## src/rtl/fp_result_writeback.sv

```systemverilog
// ---------------------------------------------------------------------------
// fp_result_writeback
//
// Consumer end of the FP execute stage. Completed results (value, exception
// flags, destination) arrive through a valid/ready handshake and wait in a
// small FIFO. The head entry is presented to the FP or integer register-file
// write port and retires when that port grants the write. Exception flags
// are accrued into fcsr.fflags as each result retires. fcsr (fflags + frm)
// is readable and writable through a small CSR port.
//
// Ports
//   clk, reset                : core clock; asynchronous active-high reset
//   in_valid/in_ready         : result handshake from execute
//   in_rd/in_result/in_fflags : destination index, value, NV,DZ,OF,UF,NX
//   in_to_int                 : 1 = integer RF destination, 0 = FP RF
//   fp_we/fp_waddr/fp_wdata   : FP RF write request, held until fp_wgrant
//   int_we/int_waddr/int_wdata: integer RF write request, held until int_wgrant
//   csr_we/csr_addr/csr_wdata : fcsr write (01 fflags, 10 frm, 11 fcsr)
//   csr_rdata                 : combinational read of the addressed CSR
//   frm, fflags_acc           : architectural rounding mode and accrued flags
//   busy                      : FIFO holds at least one result
// ---------------------------------------------------------------------------
module fp_result_writeback #(
    parameter int DEPTH = 2,   // 2 or 4; pointers wrap naturally at a power of two
    parameter int XLEN  = 32
) (
    input  logic            clk,
    input  logic            reset,

    input  logic            in_valid,
    output logic            in_ready,
    input  logic [4:0]      in_rd,
    input  logic [XLEN-1:0] in_result,
    input  logic [4:0]      in_fflags,
    input  logic            in_to_int,

    output logic            fp_we,
    output logic [4:0]      fp_waddr,
    output logic [XLEN-1:0] fp_wdata,
    input  logic            fp_wgrant,

    output logic            int_we,
    output logic [4:0]      int_waddr,
    output logic [XLEN-1:0] int_wdata,
    input  logic            int_wgrant,

    input  logic            csr_we,
    input  logic [1:0]      csr_addr,
    input  logic [7:0]      csr_wdata,
    output logic [7:0]      csr_rdata,

    output logic [2:0]      frm,
    output logic [4:0]      fflags_acc,
    output logic            busy
);

    localparam int PTR_W = $clog2(DEPTH);
    localparam int CNT_W = PTR_W + 1;

    typedef struct packed {
        logic [4:0]      rd;
        logic [XLEN-1:0] result;
        logic [4:0]      fflags;
        logic            to_int;
    } entry_t;

    localparam logic [1:0] CSR_FFLAGS = 2'b01;
    localparam logic [1:0] CSR_FRM    = 2'b10;
    localparam logic [1:0] CSR_FCSR   = 2'b11;

    entry_t             mem [DEPTH];
    logic [PTR_W-1:0]   wr_ptr;
    logic [PTR_W-1:0]   rd_ptr;
    logic [CNT_W-1:0]   count;

    entry_t             head;
    logic               empty;
    logic               full;
    logic               push;
    logic               pop;
    logic [4:0]         fflags_next;

    assign empty    = (count == '0);
    assign full     = (count == CNT_W'(DEPTH));
    assign in_ready = !full;
    assign busy     = !empty;
    assign head     = mem[rd_ptr];

    // No pass-through: a full FIFO refuses a push even when the head retires
    // in the same cycle, which keeps in_ready free of any grant path.
    assign push = in_valid && in_ready;

    // An integer write to x0 has no architectural effect, so it retires
    // without waiting for the integer port.
    assign pop = !empty &&
                 ((!head.to_int && fp_wgrant) ||
                  ( head.to_int && (int_wgrant || head.rd == 5'd0)));

    // Head drive. Everything is gated by !empty so stale storage never
    // reaches the register-file ports.
    always_comb begin
        // NOTE: every output gets a default first so no path through this block leaves a value unassigned, which would infer a latch.
        fp_we     = 1'b0;
        fp_waddr  = '0;
        fp_wdata  = '0;
        int_we    = 1'b0;
        int_waddr = '0;
        int_wdata = '0;
        if (!empty) begin
            if (head.to_int) begin
                int_we    = (head.rd != 5'd0);
                int_waddr = head.rd;
                int_wdata = head.result;
            end else begin
                fp_we    = 1'b1;
                fp_waddr = head.rd;
                fp_wdata = head.result;
            end
        end
    end

    // A CSR write lands first; flags of a result retiring in the same cycle
    // are then ORed on top so they are never lost.
    always_comb begin
        fflags_next = fflags_acc;
        if (csr_we && (csr_addr == CSR_FFLAGS || csr_addr == CSR_FCSR))
            fflags_next = csr_wdata[4:0];
        if (pop)
            fflags_next = fflags_next | head.fflags;
    end

    always_comb begin
        unique case (csr_addr)
            CSR_FFLAGS: csr_rdata = {3'b000, fflags_acc};
            CSR_FRM:    csr_rdata = {5'b00000, frm};
            CSR_FCSR:   csr_rdata = {frm, fflags_acc};
            default:    csr_rdata = 8'h00;
        endcase
    end

    // NOTE: the storage array is deliberately not reset; count gates every use of it, and leaving it reset-free lets it map onto plain registers or LUT RAM.
    always_ff @(posedge clk) begin
        if (push)
            mem[wr_ptr] <= '{rd: in_rd, result: in_result, fflags: in_fflags, to_int: in_to_int};
    end

    // NOTE: sequential state uses non-blocking assignments so every register samples pre-edge values, independent of statement order.
    always_ff @(posedge clk or posedge reset) begin
        if (reset) begin
            wr_ptr <= '0;
            rd_ptr <= '0;
            count  <= '0;
        end else begin
            if (push)
                wr_ptr <= wr_ptr + PTR_W'(1);
            if (pop)
                rd_ptr <= rd_ptr + PTR_W'(1);
            unique case ({push, pop})
                2'b10:   count <= count + CNT_W'(1);
                2'b01:   count <= count - CNT_W'(1);
                default: count <= count;
            endcase
        end
    end

    // fcsr. Illegal rounding modes are stored as written; decode flags them.
    always_ff @(posedge clk or posedge reset) begin
        if (reset) begin
            fflags_acc <= '0;
            frm        <= '0;
        end else begin
            fflags_acc <= fflags_next;
            if (csr_we && csr_addr == CSR_FRM)
                frm <= csr_wdata[2:0];
            else if (csr_we && csr_addr == CSR_FCSR)
                frm <= csr_wdata[7:5];
        end
    end

endmodule

```

## config.mk

```make
export PLATFORM = asap7
export DESIGN_NAME = fp_result_writeback
export DESIGN_NICKNAME = d
export VERILOG_FILES = /design/src/rtl/fp_result_writeback.sv
export SDC_FILE = /design/constraint.sdc
export NUM_CORES = 1
export LEC_CHECK = 0
export ABC_AREA = 1
export BUFFER_PORTS_ARGS = -buffer_cell BUFx4_ASAP7_75t_R
export CAP_MARGIN = 0
export CORE_MARGIN = 1.2
export CORE_UTILIZATION = 54
export CORNER = WC
export CTS_CLUSTER_DIAMETER = 25
export DETAILED_ROUTE_END_ITERATION = 10
export PLACE_DENSITY = 0.83
export SYNTH_ARGS = -nofsm -noshare
export SYNTH_HDL_FRONTEND = slang
export SYNTH_SLANG_ARGS = --single-unit
```

## constraint.sdc

```tcl
# times in ps, capacitances in fF
create_clock -name clk -period 463 [get_ports clk]
set_clock_uncertainty 15 [all_clocks]
set_input_delay 46.3 -clock clk [delete_from_list [all_inputs] [get_ports clk]]
set_output_delay 46.3 -clock clk [all_outputs]
set_load 3 [all_outputs]
```

==> results.ini, run 1 <==
[run_status]
status=finished, violations left
violations=setup timing

[drt]
vias=5621
wl_um=1650
dr.pass1.iters=4
drc_errors=0
vias_per_cell=6.28
wire_per_inst_um=1.84
drt_iter0_drc=90
drtAntennaViolNets=0

[yosys]
synth-seq-cells=98
synth_cell_types=31
synth_top_area_share_pct=34.1
syn_area_um2=73.5
yosysMostFrequentCell=NOR2x1
ys_top_cells_by_count=NOR2x1, DFFHQNx1, NAND2x1
yosys-top-cells-area=DFFHQNx1, NOR2x1, OA21x2
yosysTopAreaCell=DFFHQNx1
synth_warnings=1
ys.flop_type=DFFHQNx1
syn_area_per_cell_um2=0.130
synth_cells=567
async_reset_ff_share_pct=12.2
ys_seq_area_share_pct=40.3

[global_route]
grt_max_degree=43
track_usage_pct=9.77
grt_pass1_wl_um=2530
grt_pass1_vias=5426
grt_overflow_total=0

[clock_tree]
clk_latency_ps=95
clock_path_buffers=2
h-tree-depth=3
cts_num_sinks=98
clkTransAtPathRegs_ps=39
cts-root-buf=BUFx4
tritoncts=built
cts_buffers=9

[layout]
design_area_um2=103
syn2layout_area_growth_pct=40.6
drive_gt1_share_pct=54.9
final_core_util_pct=78.6
antenna_cells=0
nFillCells=552
fin_nets=865

[floorplanning]
die_area_um2=198
start_util_pct=55.9
die_w_um=14.1
num_io_pins=153
rows=42
die-height_um=14.1
coreArea_um2=132

[critical_path]
worst_setup_path_start_kind=register
endpoint_kind=output pin
reg2reg_from=rd_ptr
crit_path_start=rd_ptr
cp.arrival_ps=450
crit_fanout=5
cp_data_required_time_ps=402
worstSetupPathType=reg2out

[placed_design]
dp_hpwl_um=1150
placed_area_um2=90.1
io_buffers=152
gp_congestion=0.528

[flow_run]
max_cap_violations=0

[timing]
hold_ws_ps=3.56
finalSetupViolCount=94
setup_ws_ps=-48.7
rsz0062_at_grt=yes
relSlewSlack_pct=47.5
finalCritPeriodShare_pct=111
hold_viol=0
fmax_mhz=1950
tns_ps=-2946
period_minus_slack_ps=512
slew_violations=0
tightest_slew_ps=168

[hold_path]
hold_path_class=in2reg
hp-start=in_rd[2]

==> area by class of cell <==
| class | instances | area [um2] | area share (%) |
|---|---|---|---|
| Tie cell | 12 | 0.525 | 0.507 |
| Clock buffer | 15 | 1.65 | 1.59 |
| Inverter | 30 | 1.55 | 1.49 |
| Sequential cell | 98 | 29.6 | 28.6 |
| Clock inverter | 1 | 0.0729 | 0.0705 |
| Timing Repair Buffer | 254 | 28.0 | 27.1 |
| Tap cell | 84 | 2.45 | 2.37 |
| Multi-Input combinational cell | 401 | 39.6 | 38.2 |
==> worst paths after layout <==
check	end	slack, ps	cells after the start
worst max-delay path	int_waddr[0]	-49	7
worst min-delay path	mem[1][40]	4	4
worst max register to register	count[1]	-36	12
worst min register to register	mem[1][42]	64	1
max in group asynchronous	fflags_acc[4]	383	3
min in group asynchronous	frm[0]	7	3
==> sequential cells by signal, summed over array words and instances (netlist names) <==
signal / count
mem: 86
fflags_acc: 5
frm: 3
count: 2
rd_ptr: 1
wr_ptr: 1
==> metal layers <==
metal / routed length [um] / vias up / track usage (%)
M4: 133 / 94 / 3.24
M2: 583 / 2973 / 20.1
M1: - / 2269 / -
M5: 80 / 0 / 3.94
M3: 852 / 285 / 20.4
M7: 0 / - / 0
M6: 0 / 0 / 0
==> timing repair <==
item | CTS | global route
hold buffers | 56 | 5
hold endpoints to repair | 104 | 5
setup buffers | 9 | 2
gates cloned | 2 | 1
resized for setup | 97 | 101
endpoints found under the setup margin | 75 | 88
pin swaps | 7 | 13
==> worst max-delay path, stage by stage, from the launching register on <==
cell and delay, ps:
DFFASRHQNx1 115, BUFx6f 50, BUFx3 31, NAND2x1 15
NAND2x1 29, BUFx3 42, NOR2x1 24, BUFx4 47
==> cells by family (layout without fill, tap and decap cells) <==
family	after synthesis	in the layout	synth area share [%]
AOI/OAI and AO/OA	154	154	20.7
xor gates and xnor gates	4	4	0.892
buffers and inverters	67	300	8.23
DFF	98	98	40.3
and+or+nand+nor	243	243	29.8
other	1	12	0.0595
==> layout by cell type, fill, tap and decap left out <==
| master | count |
|---|---|
| NAND2x1 | 82 |
| AO22x1 | 3 |
| NAND3x2 | 1 |
| NOR2x1 | 77 |
| INVx2 | 2 |
| AND3x1 | 9 |
| DFFHQNx1 | 86 |
| NAND2x2 | 8 |
| BUFx16f | 1 |
| XNOR2x1 | 1 |
| OA21x2 | 77 |
| BUFx4 | 106 |
| NOR2x2 | 22 |
| BUFx4f | 1 |
| AO21x1 | 43 |
| INVx3 | 3 |
| TIEHIx1 | 12 |
| OAI22x1 | 1 |
| NAND3x1 | 1 |
| INVx8 | 1 |
| BUFx3 | 11 |
| AND2x4 | 3 |
| BUFx10 | 4 |
| INVx4 | 1 |
| BUFx6f | 65 |
| AND2x2 | 39 |
| OAI21x1 | 7 |
| AO21x2 | 15 |
| XNOR2x2 | 1 |
| DFFASRHQNx1 | 12 |
| INVx1 | 24 |
| XOR2x2 | 2 |
| AOI21x1 | 8 |
| BUFx2 | 74 |
| OR2x2 | 1 |
| BUFx8 | 1 |
| BUFx12f | 6 |
==> through the flow <==
step | instances | setup slack, ps
final | 895 | -48.7
after global routing | 895 | -60.6
after CTS | 887 | -46.3
after detailed placement | 804 | 14.5
after global placement | 804 | 24.8
after floorplan | 578 | 34.2
Power of run 1 is left out: the tool's default activity adds up to more than one toggle a clock period on the data nets, which glitch-free logic cannot reach.
==> run 2, diff against run 1 <==
--- a/config.mk
+++ b/config.mk
@@ -14,6 +14,7 @@
 export CTS_CLUSTER_DIAMETER = 25
 export DETAILED_ROUTE_END_ITERATION = 10
 export PLACE_DENSITY = 0.83
+export RECOVER_POWER = 50
 export SYNTH_ARGS = -nofsm -noshare
 export SYNTH_HDL_FRONTEND = slang
 export SYNTH_SLANG_ARGS = --single-unit
==> results.ini, run 2 (same netlist as run 1, synthesis figures left out) <==
[placed_design]
place_ws_ps=14.5
io_buffers=152
placed_area_um2=90.1
dp_hpwl_um=1150
gp_congestion=0.528

[floorplanning]
die_w_um=14.1
die-height_um=14.1
num_io_pins=153
start_util_pct=55.9
rows=42
die_area_um2=198
coreArea_um2=132

[timing]
hold_viol=0
fmax_mhz=1950
period_minus_slack_ps=512
rsz0062_at_grt=yes
slew_violations=0
tightest_slew_ps=168
relSlewSlack_pct=47.6
setup_ws_ps=-48.7
finalCritPeriodShare_pct=111
finalSetupViolCount=160

[critical_path]
worst-path-buf-inv=4
rrSetupSlack_ps=-38
cp_cell_sequence=BUFx6f -> BUFx3 -> NAND2x1 -> NAND2x1 -> BUFx3 -> NOR2x1 -> BUFx4
endpoint_kind=output pin
crit_fanout=5
worstSetupPathType=reg2out
slowest_delay_ps=115
crit_family=buffers and inverters
worst_setup_path_start_kind=register
critPathSlowestCell=DFFASRHQNx1
cp_data_required_time_ps=402
cp.arrival_ps=450

[clock_tree]
cts-root-buf=BUFx4
cts_buffers=9
h-tree-depth=3
clkTransAtPathRegs_ps=39
clock_path_buffers=2
clk_latency_ps=95
cts_num_sinks=98
tritoncts=built

[global_route]
grt_max_degree=43
grt_pass1_vias=5426
top_usage_layer=M3
grt_pass1_wl_um=2530
track_usage_pct=9.77
grtUsagem3_pct=20.4
grt_overflow_total=0
use_m4_pct=3.24
grt_util_m2_pct=20.1

[layout]
largest_register=mem
drive_gt1_share_pct=54.7
largest_reg_flops=86
seqCellArea_um2=29.6
final_core_util_pct=78.5
nFillCells=554
antenna_cells=0
syn2layout_area_growth_pct=40.5
final_cell_mix=BUFx4, DFFHQNx1, NAND2x1, NOR2x1, OA21x2
fin_nets=865
design_area_um2=103
top_regs=mem x86, fflags_acc x5, frm x3
layout_commonest_cell=BUFx4
multi_input_area_um2=39.5

[drt]
drtAntennaViolNets=0
vias=5626
wl_um=1650
dr.pass1.iters=4
vias_per_cell=6.29
wire_per_inst_um=1.84
drc_errors=0
drt_iter0_drc=90

[run_status]
violations=setup timing
status=finished, violations left

[flow_run]
max_cap_violations=0

[hold_path]
hold_path_class=in2reg

run 2: what timing repair did:
item | CTS | global route
resized for setup | 97 | 101
hold buffers | 56 | 5
setup endpoints to repair | 75 | 88
hold endpoints to repair | 104 | 5
setup buffers | 9 | 2
cloned | 2 | 1
pin swaps | 7 | 13
run 2: through the flow:
stage | hold WS (ps) | setup TNS, ps | instances
CTS | 2.80 | -3067 | 887
finish | 3.56 | -4376 | 895
floorplan | 39.7 | 0 | 578
detailed placement | 64.8 | 0 | 804
global placement | 63.0 | 0 | 804
global route | 0.0756 | -6595 | 895
run 2: worst register-to-register path, delay by kind of cell, from the launching register on:
kind / cells / stage delay, ps
DFF: 1 / 122
AOI/OAI and AO/OA: 2 / 62
and+or+nand+nor: 7 / 160
buffers and inverters: 3 / 118
run 2: final timing paths:
path	depth (start not counted)	end	startpoint
hold / removal	4	mem[1][40]	in_rd[2]
max in group asynchronous	3	fflags_acc[4]	reset
setup reg to reg	12	count[1]	rd_ptr
setup / recovery	7	int_waddr[0]	rd_ptr
min in group asynchronous	3	frm[0]	reset
hold reg to reg	1	mem[1][42]	mem[1][42]
run 2: per-layer routing:
metal / routed length (um) / vias to the layer above
M6: 0 / 0
M7: 0 / -
M4: 133 / 94
M3: 853 / 283
M2: 583 / 2980
M1: - / 2269
M5: 80 / 0
run 2: cell type report:
class | instances | area share [%]
clock buffers | 15 | 1.59
clock inverters | 1 | 0.0705
inverters | 30 | 1.47
multi-input cells | 401 | 38.2
flip-flops and latches | 98 | 28.7
well taps | 84 | 2.37
tie cells | 12 | 0.508
repair buffers | 254 | 27.1
Power of run 2 is left out for the same reason.
